This run uses the ASAP7 PDK with modified .lib files. The gates' delay, capacitance and power values were changed, so the results differ from those of the original ASAP7. The other PDK files (.lef, .gds, wire RC) are unchanged.

## src/rtl/dut_reg_pkg.sv

```systemverilog
// Shared constants and data-word type for the dut_reg loadable/incrementing register.
package dut_reg_pkg;

   localparam int DUT_REG_WIDTH   = 8;
   localparam int DUT_REG_RST_VAL = 0;

   typedef logic [DUT_REG_WIDTH-1:0] dut_reg_word_t;

endpackage : dut_reg_pkg

```

## src/rtl/dut_reg_incr.sv

```systemverilog
// Combinational +1 for dut_reg: wraps modulo 2^WIDTH, or saturates at all-ones
// when DUT_REG_SAT_EN is defined.
module dut_reg_incr
   import dut_reg_pkg::*;
#(
   parameter int WIDTH = DUT_REG_WIDTH
) (
   input  logic [WIDTH-1:0] a,
   output logic [WIDTH-1:0] y
);

`ifdef DUT_REG_SAT_EN
   // NOTE: y gets a default before the conditional so no latch is inferred.
   always_comb begin
      y = a;
      if (a != '1) y = a + WIDTH'(1);
   end
`else
   assign y = a + WIDTH'(1);
`endif

endmodule : dut_reg_incr

```

## src/rtl/dut_reg.sv

```systemverilog
// Loadable, incrementing WIDTH-bit register with synchronous active-high reset on rst_n.
// Build option DUT_REG_SAT_EN: saturating increment plus a registered `sat` flag.
module dut_reg
   import dut_reg_pkg::*;
#(
   parameter int               WIDTH   = DUT_REG_WIDTH,
   parameter logic [WIDTH-1:0] RST_VAL = WIDTH'(DUT_REG_RST_VAL)
) (
   input  logic             clk,
   input  logic             rst_n,
   input  logic             ld,
   input  logic             inc,
   input  logic [WIDTH-1:0] in,
   output logic [WIDTH-1:0] out
`ifdef DUT_REG_SAT_EN
   ,
   output logic             sat
`endif
);

   logic [WIDTH-1:0] state_d, state_q;
   logic [WIDTH-1:0] state_inc;

   dut_reg_incr #(.WIDTH(WIDTH)) u_incr (
      .a (state_q),
      .y (state_inc)
   );

   // Load beats increment; reset is applied in the flop process and beats both.
   always_comb begin
      state_d = state_q;
      if (ld)       state_d = in;
      else if (inc) state_d = state_inc;
   end

   // NOTE: sequential state uses non-blocking assignments so every flop samples pre-edge values.
   always_ff @(posedge clk) begin
      if (rst_n) state_q <= RST_VAL;
      else       state_q <= state_d;
   end

   assign out = state_q;

`ifdef DUT_REG_SAT_EN
   logic sat_d, sat_q;

   // Flag is registered alongside the state so it tracks out with no extra delay.
   always_comb begin
      sat_d = (state_d == '1);
   end

   always_ff @(posedge clk) begin
      if (rst_n) sat_q <= (RST_VAL == '1);
      else       sat_q <= sat_d;
   end

   assign sat = sat_q;
`endif

endmodule : dut_reg

```

## config.mk

```make
export PLATFORM = asap7
export DESIGN_NAME = dut_reg
export DESIGN_NICKNAME = d
export VERILOG_FILES = /design/src/rtl/dut_reg_pkg.sv /design/src/rtl/dut_reg_incr.sv /design/src/rtl/dut_reg.sv
export SDC_FILE = /design/constraint.sdc
export NUM_CORES = 1
export LEC_CHECK = 0
export BUFFER_PORTS_ARGS = -buffer_cell BUFx2_ASAP7_75t_R
export CELL_PAD_IN_SITES_DETAIL_PLACEMENT = 0
export CELL_PAD_IN_SITES_GLOBAL_PLACEMENT = 1
export CORE_UTILIZATION = 39
export CORNER = TC
export CTS_CLUSTER_DIAMETER = 25
export DETAILED_ROUTE_END_ITERATION = 8
export GPL_TIMING_DRIVEN = 0
export PLACE_DENSITY = 0.81
export SLEW_MARGIN = 20
export SYNTH_ARGS = -nofsm -noshare
export SYNTH_HDL_FRONTEND = slang
export SYNTH_SLANG_ARGS = --single-unit
export TC_NLDM_LIB_FILES = /design/modified/asap7sc7p5t_AO_RVT_TT_nldm_211120.lib /design/modified/asap7sc7p5t_INVBUF_RVT_TT_nldm_220122.lib /design/modified/asap7sc7p5t_OA_RVT_TT_nldm_211120.lib /design/modified/asap7sc7p5t_SIMPLE_RVT_TT_nldm_211120.lib /design/modified/asap7sc7p5t_SEQ_RVT_TT_nldm_220123.lib
```

## constraint.sdc

```tcl
# times in ps, capacitances in fF
create_clock -name clk -period 537 [get_ports clk]
set_input_delay 107.4 -clock clk [delete_from_list [all_inputs] [get_ports clk]]
set_output_delay 107.4 -clock clk [all_outputs]
set_load 1 [all_outputs]
```

## asap7_excerpts/config.mk

```make
# Some lines of asap7/config.mk
# The design's config.mk overrides what is set with ?=.
export DONT_USE_CELLS          = *x1p*_ASAP7* *xp*_ASAP7*
export DONT_USE_CELLS          += SDF* ICG*
export IO_PLACER_H             ?= M4
export IO_PLACER_V             ?= M5
export PLACE_DENSITY ?= 0.60
export MIN_ROUTING_LAYER       ?= M2
export MIN_CLK_ROUTING_LAYER   ?= M4
export MAX_ROUTING_LAYER       ?= M7
```

## asap7_excerpts/tech.lef

```lef
# Some lines of asap7/lef/asap7_tech_1x_201209.lef
LAYER M1
  TYPE ROUTING ;
  DIRECTION VERTICAL ;
  PITCH 0.036 ;
  WIDTH 0.018 ;
END M1
LAYER M2
  TYPE ROUTING ;
  DIRECTION HORIZONTAL ;
  WIDTH 0.018 ;
  PITCH 0.045 0.036 ;
END M2
LAYER M3
  TYPE ROUTING ;
  DIRECTION VERTICAL ;
  PITCH 0.036 ;
  WIDTH 0.018 ;
END M3
LAYER M4
  TYPE ROUTING ;
  DIRECTION HORIZONTAL ;
  PITCH 0.048 ;
  WIDTH 0.024 ;
END M4
LAYER M5
  TYPE ROUTING ;
  DIRECTION VERTICAL ;
  PITCH 0.048 ;
  WIDTH 0.024 ;
END M5
LAYER M6
  TYPE ROUTING ;
  DIRECTION HORIZONTAL ;
  PITCH 0.064 ;
  WIDTH 0.032 ;
END M6
LAYER M7
  TYPE ROUTING ;
  DIRECTION VERTICAL ;
  PITCH 0.064 ;
  WIDTH 0.032 ;
  TYPE ROUTING ;
  DIRECTION VERTICAL ;
END M7
# Some lines of asap7/lef/asap7sc7p5t_28_R_1x_220121a.lef
SITE asap7sc7p5t
  CLASS CORE ;
  SIZE 0.054 BY 0.270 ;
END asap7sc7p5t
```

## asap7_excerpts/setRC.tcl

```tcl
# Some lines of asap7/setRC.tcl
# kohm/um and fF/um, for estimates until the routed wires are extracted.
set_layer_rc -layer M2 -resistance 4.62311E-02 -capacitance 1.84542E-01
set_layer_rc -layer M3 -resistance 3.63251E-02 -capacitance 1.53955E-01
set_layer_rc -layer M4 -resistance 2.03083E-02 -capacitance 1.89434E-01
set_layer_rc -layer M5 -resistance 1.93005E-02 -capacitance 1.71593E-01
set_layer_rc -layer M6 -resistance 1.18619E-02 -capacitance 1.76146E-01
set_layer_rc -layer M7 -resistance 1.25311E-02 -capacitance 1.47030E-01
set_wire_rc -signal -resistance 3.23151E-02 -capacitance 1.73323E-01
set_wire_rc -clock -resistance 5.13971E-02 -capacitance 1.44549E-01
```

## asap7_excerpts/modified/cells.lib

```liberty
/* modified .lib (not the original values) */
/* Excerpt of the modified library that the flow read. It holds, for a selection of cell families,
   the type with the most instances after synthesis. Some cells of the worst setup path after
   synthesis are included. Some of that path's arcs have their delay table, with only the index
   points near the path's slews and loads. Where several tables fit an arc's edges, the slowest sets
   its delay; tables that set no delay on this path are left out. Further tables are examples, with
   their first few index points only. Units and nominal conditions, the same in each file, are given
   once. Everything else is left out. */
/* /design/modified/asap7sc7p5t_AO_RVT_TT_nldm_211120.lib (modified) */
library (asap7sc7p5t_AO_RVT_TT_nldm_211120) {
  delay_model : table_lookup;
  capacitive_load_unit (1,ff);
  leakage_power_unit : "1pW";
  time_unit : "1ps";
  voltage_unit : "1V";
  nom_voltage : 0.7;
  lu_table_template (delay_template_7x7_x1) {
    variable_1 : input_net_transition;
    variable_2 : total_output_net_capacitance;
  }
  cell (AO32x1_ASAP7_75t_R) {
    area : 0.11664;
    leakage_power () {
      value : 88.0215;
    }
    pin (Y) {
      direction : output;
      function : "(A1 * A2 * A3) + (B1 * B2)";
      timing () {
        related_pin : "A1";
        timing_sense : positive_unate;
        timing_type : combinational;
        cell_rise (delay_template_7x7_x1) {
          index_1 ("5, 10");
          index_2 ("0.72, 1.44, 2.88");
          values ( \
            "31.288, 36.4773, 45.5692", \
            "33.1166, 38.3817, 47.4702" \
          );
        }
      }
    }
    pin (A1) {
      direction : input;
      capacitance : 0.381823;
      rise_capacitance : 0.378868;
      fall_capacitance : 0.381823;
    }
    pin (A2) {
      direction : input;
      capacitance : 0.316823;
      rise_capacitance : 0.316823;
      fall_capacitance : 0.314018;
    }
    pin (A3) {
      direction : input;
      capacitance : 0.353649;
      rise_capacitance : 0.353649;
      fall_capacitance : 0.350399;
    }
    pin (B1) {
      direction : input;
      capacitance : 0.336719;
      rise_capacitance : 0.336719;
      fall_capacitance : 0.336708;
    }
    pin (B2) {
      direction : input;
      capacitance : 0.304861;
      rise_capacitance : 0.304861;
      fall_capacitance : 0.30056;
    }
  }
}
/* /design/modified/asap7sc7p5t_INVBUF_RVT_TT_nldm_220122.lib (modified) */
library (asap7sc7p5t_INVBUF_RVT_TT_nldm_211120) {
  lu_table_template (delay_template_7x7_x1) {
    variable_1 : input_net_transition;
    variable_2 : total_output_net_capacitance;
  }
  power_lut_template (power_template_7x7_x1) {
    variable_1 : input_transition_time;
    variable_2 : total_output_net_capacitance;
  }
  cell (BUFx2_ASAP7_75t_R) {
    area : 0.0729;
    leakage_power () {
      value : 85.9484;
    }
    pin (Y) {
      direction : output;
      function : "A";
    }
    pin (A) {
      direction : input;
      capacitance : 0.454137;
      rise_capacitance : 0.454137;
      fall_capacitance : 0.454095;
    }
  }
  cell (BUFx3_ASAP7_75t_R) {
    area : 0.08748;
    pin (Y) {
      direction : output;
      function : "A";
      timing () {
        related_pin : "A";
        timing_sense : positive_unate;
        timing_type : combinational;
        cell_fall (delay_template_7x7_x1) {
          index_1 ("5, 10, 20");
          index_2 ("1.44, 2.88, 5.76");
          values ( \
            "13.8108, 15.6594, 18.7791", \
            "15.2163, 17.0701, 20.1886", \
            "18.2787, 20.1162, 23.2174" \
          );
        }
      }
    }
    pin (A) {
      direction : input;
      capacitance : 0.535152;
      rise_capacitance : 0.535152;
      fall_capacitance : 0.535131;
    }
  }
  cell (INVx1_ASAP7_75t_R) {
    area : 0.04374;
    leakage_power () {
      value : 44.5082;
    }
    pin (Y) {
      direction : output;
      function : "!A";
      timing () {
        related_pin : "A";
        timing_sense : negative_unate;
        timing_type : combinational;
        cell_rise (delay_template_7x7_x1) {
          index_1 ("5, 10, 20");
          index_2 ("0.72, 1.44");
          values ( \
            "7.94322, 11.3174", \
            "10.0043, 13.3583", \
            "13.3322, 17.5589" \
          );
        }
      }
      internal_power () {
        related_pin : "A";
        rise_power (power_template_7x7_x1) {
          index_1 ("5, 10, 20");
          index_2 ("0.72, 1.44");
          values ( \
            "0.108203, 0.111034", \
            "0.103451, 0.106122", \
            "0.101785, 0.103473" \
          );
        }
      }
    }
    pin (A) {
      direction : input;
      capacitance : 0.657124;
      rise_capacitance : 0.657124;
      fall_capacitance : 0.656826;
    }
  }
}
/* /design/modified/asap7sc7p5t_OA_RVT_TT_nldm_211120.lib (modified) */
library (asap7sc7p5t_OA_RVT_TT_nldm_211120) {
  lu_table_template (delay_template_7x7_x1) {
    variable_1 : input_net_transition;
    variable_2 : total_output_net_capacitance;
  }
  cell (OA211x2_ASAP7_75t_R) {
    area : 0.11664;
    pin (Y) {
      direction : output;
      function : "(A1 * B * C) + (A2 * B * C)";
      timing () {
        related_pin : "B";
        timing_sense : positive_unate;
        timing_type : combinational;
        when : "(A1 * A2 * C)";
        cell_fall (delay_template_7x7_x1) {
          index_1 ("5, 10, 20, 40");
          index_2 ("1.44, 2.88");
          values ( \
            "43.8625, 48.8739", \
            "46.0442, 51.0976", \
            "50.1698, 55.1987", \
            "59.6598, 64.6223" \
          );
        }
      }
    }
    pin (A1) {
      direction : input;
      capacitance : 0.449045;
      rise_capacitance : 0.444473;
      fall_capacitance : 0.449045;
    }
    pin (A2) {
      direction : input;
      capacitance : 0.475555;
      rise_capacitance : 0.475319;
      fall_capacitance : 0.475555;
    }
    pin (B) {
      direction : input;
      capacitance : 0.362307;
      rise_capacitance : 0.362307;
      fall_capacitance : 0.356545;
    }
    pin (C) {
      direction : input;
      capacitance : 0.372098;
      rise_capacitance : 0.372098;
      fall_capacitance : 0.364188;
    }
  }
  cell (OA21x2_ASAP7_75t_R) {
    area : 0.10206;
    leakage_power () {
      value : 92.4674;
    }
    pin (Y) {
      direction : output;
      function : "(A1 * B) + (A2 * B)";
    }
    pin (A1) {
      direction : input;
      capacitance : 0.510309;
      rise_capacitance : 0.503373;
      fall_capacitance : 0.510309;
    }
    pin (A2) {
      direction : input;
      capacitance : 0.5381;
      rise_capacitance : 0.53721;
      fall_capacitance : 0.5381;
    }
    pin (B) {
      direction : input;
      capacitance : 0.526842;
      rise_capacitance : 0.526842;
      fall_capacitance : 0.519902;
    }
  }
}
/* /design/modified/asap7sc7p5t_SIMPLE_RVT_TT_nldm_211120.lib (modified) */
library (asap7sc7p5t_SIMPLE_RVT_TT_nldm_211120) {
  lu_table_template (delay_template_7x7_x1) {
    variable_1 : input_net_transition;
    variable_2 : total_output_net_capacitance;
  }
  power_lut_template (power_template_7x7_x1) {
    variable_1 : input_transition_time;
    variable_2 : total_output_net_capacitance;
  }
  cell (AND2x2_ASAP7_75t_R) {
    area : 0.08748;
    leakage_power () {
      value : 100.357;
    }
    pin (Y) {
      direction : output;
      function : "(A * B)";
      timing () {
        related_pin : "A";
        timing_sense : positive_unate;
        timing_type : combinational;
        cell_rise (delay_template_7x7_x1) {
          index_1 ("5, 10, 20");
          index_2 ("1.44, 2.88");
          values ( \
            "15.1086, 17.8946", \
            "16.0504, 18.828", \
            "17.8454, 20.6182" \
          );
        }
      }
    }
    pin (A) {
      direction : input;
      capacitance : 0.357661;
      rise_capacitance : 0.357661;
      fall_capacitance : 0.347876;
    }
    pin (B) {
      direction : input;
      capacitance : 0.389478;
      rise_capacitance : 0.389258;
      fall_capacitance : 0.389478;
    }
  }
  cell (NAND2x1_ASAP7_75t_R) {
    area : 0.08748;
    leakage_power () {
      value : 58.3907;
    }
    pin (Y) {
      direction : output;
      function : "(!A) + (!B)";
      timing () {
        related_pin : "A";
        timing_sense : negative_unate;
        timing_type : combinational;
        cell_rise (delay_template_7x7_x1) {
          index_1 ("5, 10");
          index_2 ("0.72, 1.44, 2.88");
          values ( \
            "15.1506, 19.4783, 27.9193", \
            "17.655, 22.1248, 30.5377" \
          );
        }
      }
    }
    pin (A) {
      direction : input;
      capacitance : 0.70303;
      rise_capacitance : 0.70303;
      fall_capacitance : 0.677319;
    }
    pin (B) {
      direction : input;
      capacitance : 0.703135;
      rise_capacitance : 0.702079;
      fall_capacitance : 0.703135;
    }
  }
  cell (NOR2x1_ASAP7_75t_R) {
    area : 0.08748;
    leakage_power () {
      value : 72.2153;
    }
    pin (Y) {
      direction : output;
      function : "(!A * !B)";
      timing () {
        related_pin : "A";
        timing_sense : negative_unate;
        timing_type : combinational;
        cell_rise (delay_template_7x7_x1) {
          index_1 ("5, 10, 20");
          index_2 ("0.72, 1.44");
          values ( \
            "7.59685, 9.89336", \
            "8.8276, 11.1422", \
            "10.7817, 13.3573" \
          );
        }
      }
    }
    pin (A) {
      direction : input;
      capacitance : 0.901224;
      rise_capacitance : 0.867369;
      fall_capacitance : 0.901224;
    }
    pin (B) {
      direction : input;
      capacitance : 0.915462;
      rise_capacitance : 0.915462;
      fall_capacitance : 0.913239;
    }
  }
  cell (OR3x1_ASAP7_75t_R) {
    area : 0.08748;
    leakage_power () {
      value : 78.0413;
    }
    pin (Y) {
      direction : output;
      function : "(A) + (B) + (C)";
      internal_power () {
        related_pin : "C";
        rise_power (power_template_7x7_x1) {
          index_1 ("5, 10");
          index_2 ("0.72, 1.44");
          values ( \
            "0.104326, 0.108691", \
            "0.10048, 0.104764" \
          );
        }
      }
    }
    pin (A) {
      direction : input;
      capacitance : 0.431802;
      rise_capacitance : 0.431802;
      fall_capacitance : 0.430271;
    }
    pin (B) {
      direction : input;
      capacitance : 0.403735;
      rise_capacitance : 0.395472;
      fall_capacitance : 0.403735;
    }
    pin (C) {
      direction : input;
      capacitance : 0.403944;
      rise_capacitance : 0.39491;
      fall_capacitance : 0.403944;
    }
  }
  cell (OR3x2_ASAP7_75t_R) {
    area : 0.10206;
    pin (Y) {
      direction : output;
      function : "(A) + (B) + (C)";
      timing () {
        related_pin : "A";
        timing_sense : positive_unate;
        timing_type : combinational;
        cell_fall (delay_template_7x7_x1) {
          index_1 ("20, 40");
          index_2 ("2.88, 5.76");
          values ( \
            "57.5124, 66.9222", \
            "66.1729, 75.5647" \
          );
        }
      }
    }
    pin (A) {
      direction : input;
      capacitance : 0.431766;
      rise_capacitance : 0.431766;
      fall_capacitance : 0.431223;
    }
    pin (B) {
      direction : input;
      capacitance : 0.402312;
      rise_capacitance : 0.394011;
      fall_capacitance : 0.402312;
    }
    pin (C) {
      direction : input;
      capacitance : 0.423743;
      rise_capacitance : 0.415293;
      fall_capacitance : 0.423743;
    }
  }
  cell (XNOR2x2_ASAP7_75t_R) {
    area : 0.16038;
    leakage_power () {
      value : 201.056;
    }
    pin (Y) {
      direction : output;
      function : "(A * B) + (!A * !B)";
      timing () {
        related_pin : "A";
        timing_sense : positive_unate;
        timing_type : combinational;
        when : "B";
        cell_rise (delay_template_7x7_x1) {
          index_1 ("5, 10");
          index_2 ("1.44, 2.88, 5.76");
          values ( \
            "26.366, 30.8157, 38.4571", \
            "27.7562, 32.2053, 39.8482" \
          );
        }
      }
    }
    pin (A) {
      direction : input;
      capacitance : 0.933749;
      rise_capacitance : 0.929657;
      fall_capacitance : 0.933749;
    }
    pin (B) {
      direction : input;
      capacitance : 0.902734;
      rise_capacitance : 0.902734;
      fall_capacitance : 0.802339;
    }
  }
}
/* /design/modified/asap7sc7p5t_SEQ_RVT_TT_nldm_220123.lib (modified) */
library (asap7sc7p5t_SEQ_RVT_TT_nldm_220123) {
  lu_table_template (delay_template_7x7) {
    variable_1 : input_net_transition;
    variable_2 : total_output_net_capacitance;
  }
  power_lut_template (passive_power_template_7x1) {
    variable_1 : input_transition_time;
  }
  cell (DFFHQNx1_ASAP7_75t_R) {
    area : 0.2916;
    leakage_power () {
      value : 142.437;
    }
    pin (QN) {
      direction : output;
      function : "IQN";
      timing () {
        related_pin : "CLK";
        timing_sense : non_unate;
        timing_type : rising_edge;
        cell_fall (delay_template_7x7) {
          index_1 ("5, 10, 20");
          index_2 ("1.44, 2.88");
          values ( \
            "55.692, 64.8394", \
            "57.6032, 66.7514", \
            "61.2033, 70.3497" \
          );
        }
      }
    }
    pin (CLK) {
      direction : input;
      capacitance : 0.474736;
      rise_capacitance : 0.474467;
      fall_capacitance : 0.474736;
      internal_power () {
        when : "(!D * !QN)";
        fall_power (passive_power_template_7x1) {
          index_1 ("5, 10");
          values ( \
            "0.642697, 0.638854" \
          );
        }
      }
    }
    pin (D) {
      direction : input;
      capacitance : 0.558822;
      rise_capacitance : 0.558822;
      fall_capacitance : 0.555706;
    }
    ff (IQN,IQNN) {
      clocked_on : "CLK";
      next_state : "!D";
    }
  }
}
```

Results with the modified .lib:
======== The excerpt's cells in the synthesized netlist ========
instances and area
  cell type                      number  area (µm²)
  INVx1                          11      0.481
  DFFHQNx1                       8       2.333
  OR3x1                          6       0.525
  BUFx2                          5       0.364
  NOR2x1                         4       0.350
  XNOR2x2                        3       0.481
  AND2x2                         3       0.262
  NAND2x1                        3       0.262
  AO32x1                         2       0.233
  OA21x2                         2       0.204
  OA211x2                        1       0.117
  OR3x2                          1       0.102
  BUFx3                          1       0.087
  types not in the excerpt (10)  15      1.735
  all cells                      65      7.538

======== Slew, load and delay along the worst setup path after synthesis ========
Ideal clock, no wire load.
start of the path
  path type ............................... register to register
  clock arrival at the launching flip-flop .. 0.0 ps
arcs
  cell type  timing arc  edges         input transition (ps)  output load (fF)  arc delay (ps)
  DFFHQNx1   CLK to QN   rise to fall  0.0                    2.53              60.7
  OR3x2      A to Y      fall to fall  35.8                   3.10              65.1
  OR2x6      B to Y      fall to fall  29.1                   2.51              44.9
  OR4x1      D to Y      fall to fall  15.8                   0.36              52.1
  OA211x2    B to Y      fall to fall  16.6                   0.54              45.6
  BUFx3      A to Y      fall to fall  15.6                   0.56              15.8
end of the path
  arrival time ............................ 284.2 ps
  data required time ...................... 531.7 ps
  path slack .............................. 247.5 ps

Results with the modified .lib:
==> metrics.md <==
| Metric | Value |
|---|---|
| Worst slew margin | `85.7%` |
| Final Cell Area | `10.0 sq um` |
| Clock latency on the worst-skew pair | `30 ps` |
| Aggregate negative setup slack | `0 ps` |
| Clock Sinks | `8` |
| Initial Util | `43.1%` |
| H-tree levels | `1` |
| RSZ-0062 raised after global routing | `no` |
| DRC Markers | `0` |
| Final WS setup | `238 ps` |
| Pre-antenna DRT Iters | `2` |
| Avg WL per Cell | `1.13 microns` |
| Register area share after synthesis | `30.9%` |
| Clk pin slew, worst setup/hold paths | `12 ps` |
| Multi-input gate area | `4.27 sq um` |
| Net Sw Frac | `23.9%` |
| Tmin final | `299 ps` |
| Share of the synthesized area in the top cell type | `30.9%` |
| CTS buffer count | `3` |
| Vias per cell | `4.95` |
| Antenna Nets Post-Route | `0` |
| Diodes inserted | `0` |
| CTS tree | `done` |
| Type of origin of the critical path | `flip-flop` |
| Max VDD drop | `1110 uV` |
| Inst Count DP | `114` |
| Yosys reg bits | `8` |
| Die Ht | `6.40 microns` |
| Crit path capture type | `flip-flop` |
| CTS Hold Buffers Added | `0` |
| Ranking of synthesized cells by area | `DFFHQNx1 31%, OR3x1 7.0%, INVx1 6.4%, XNOR2x2 6.4%, BUFx2 4.8%` |
| HP Class | `input port to flip-flop` |
| Vias in the first global route | `611` |
| Slew @ Worst Pin | `45.7 ps` |
| FMAX | `3340 MHz` |
| Finished Core Util | `57.3%` |
| Synth Instances | `65` |
| Clk pwr share | `25.3%` |
| Via count | `579` |
| Flop pwr share | `53.5%` |
| Lkg Pwr | `5.70 nW` |
| Final Hold Viols | `0` |
| Pre-CTS setup slack | `220 ps` |
| Critical Path RT | `563 ps` |
| Final nets | `101` |
| Number of distinct library cells after synthesis | `23` |
| Buffers from clock root to sink, at most | `2` |
| First-iteration detailed-routing DRC count | `7` |
| Post-cts gate resize count | `0` |
| CORE AREA | `17.5 sq um` |
| Die X | `6.40 microns` |
| Pwr/cell area | `4170 nW/um^2` |
| GRT Residual Overflow | `0` |
| Final WL | `132 microns` |
| Post-synth net total | `77` |
| Share of cells above drive strength 1 | `48.3%` |
| Setup violators final | `0` |
| Area Overhead vs Synth | `32.9%` |
| Global-route wire length before repair | `234 microns` |
| Maxcap violations | `0` |
| Placed inst area | `9.80 sq um` |
| DP HPWL | `111 microns` |
| Yosys top cell by area | `DFFHQNx1` |
| Worst-path fanout max | `4` |
| PortBufs | `19` |
| Internal | `31.8 uW` |
| Syn_area_per_cell | `0.116 sq um` |
| Comb pwr share | `21.3%` |
| Psw | `9.98 uW` |
| Largest net degree at the start of global routing | `11` |
| Total Power | `41.8 uW` |
| Max reg flops | `8` |
| Yosys synthesis warning count | `1` |
| Final max-slew violation count | `0` |
| Fillers | `119` |
| Ports | `20` |
| Critical path arrival | `326 ps` |
| RePlAce Congestion | `0.489` |
| Row Count | `15` |
| Tcrit/Tclk final | `55.7%` |
| Outcome | `finished, final reports clean` |
| Die ar. | `40.9 sq um` |
| Post-CTS setup buffer count | `0` |
| Clock Tree Root | `BUFx2` |
| FF/Latch Area | `2.33 sq um` |
| Crit Path Class | `flip-flop to flip-flop` |
| Total Routing Usage GR | `4.63%` |
| Worst Clk Skew | `1.33 ps` |
| Layout Cells excl Fill | `117` |
| Hold slack | `93.0 ps` |
| Mapped cell area | `7.54 sq um` |
==> power by group through the flow <==
stage               Combinational (mW)  Sequential (mW)  Clock [mW]
floorplan                      0.00585           0.0227           0
global placement               0.00895           0.0228           0
detailed placement             0.00894           0.0228           0
CTS                            0.00899           0.0223      0.0109
global route                   0.00947           0.0224      0.0116
finish                         0.00888           0.0224      0.0106
==> worst paths after layout <==
kind	from	cells past startpoint	slack (ps)	end
worst max register to register	out[0]	5	238	out[4]
worst min register to register	out[1]	3	108	out[1]
worst min-delay path	rst_n	2	93	out[5]
worst max-delay path	out[0]	5	238	out[4]
==> cells in the final DEF (no fill, tap or decap) <==
cell      netlist  final
BUFx2           5     27
INVx1          11     11
DFFHQNx1        8      8
OR3x1           6      6
NOR2x1          4      4
NAND2x1         3      3
XNOR2x2         3      3
AND3x1          3      3
AND2x2          3      3
OA21x2          2      2
AO21x1          2      2
OR2x2           2      2
AO32x1          2      2
AOI21x1         2      2
OR3x2           1      1
OR2x6           1      1
OR4x1           1      1
OA211x2         1      1
BUFx3           1      1
AO22x1          1      1
NOR3x1          1      1
AND4x1          1      1
OA31x2          1      1
==> synthesized netlist by cell type <==
master and count:
XNOR2x2 3, OA211x2 1, AO32x1 2, OR2x6 1, NOR2x1 4, OA31x2 1
NOR3x1 1, INVx1 11, AND3x1 3, AO22x1 1, DFFHQNx1 8, OR4x1 1
AO21x1 2, AOI21x1 2, OR2x2 2, OR3x1 6, OA21x2 2, AND2x2 3
OR3x2 1, NAND2x1 3, BUFx3 1, AND4x1 1, BUFx2 5
==> cells by family (layout without fill, tap and decap cells) <==
kind of cell           after synthesis  count (layout)  share of synthesized area [%]
buffers and inverters               17              39                           12.4
flip-flops                           8               8                           30.9
XOR/XNOR                             3               3                           6.38
AO/OA/AOI/OAI                       11              11                           17.4
AND/OR/NAND/NOR                     26              26                           32.9
==> routing by layer <==
layer	wire length [microns]	track usage [%]	vias to the layer above
M7	0	0	-
M6	0	0	0
M5	8	2.19	0
M4	12	3.57	12
M3	59	8.62	27
M2	50	8.52	285
M1	-	-	255
==> layout make-up <==
class	instances	share of cell area, %
buffer	6	4.51
sequential	8	23.3
clock buffer	3	2.18
inverter	11	4.80
timing repair buffer	19	13.8
tap	30	8.73
multi-input combinational	40	42.6
==> worst max-delay path, stage by stage (launching register included) <==
cell and delay [ps]:
DFFHQNx1 66, OR3x2 67, OR2x6 47, OR4x1 53, OA211x2 46, BUFx3 16
No activity file was read; power rests on OpenSTA's default activity.
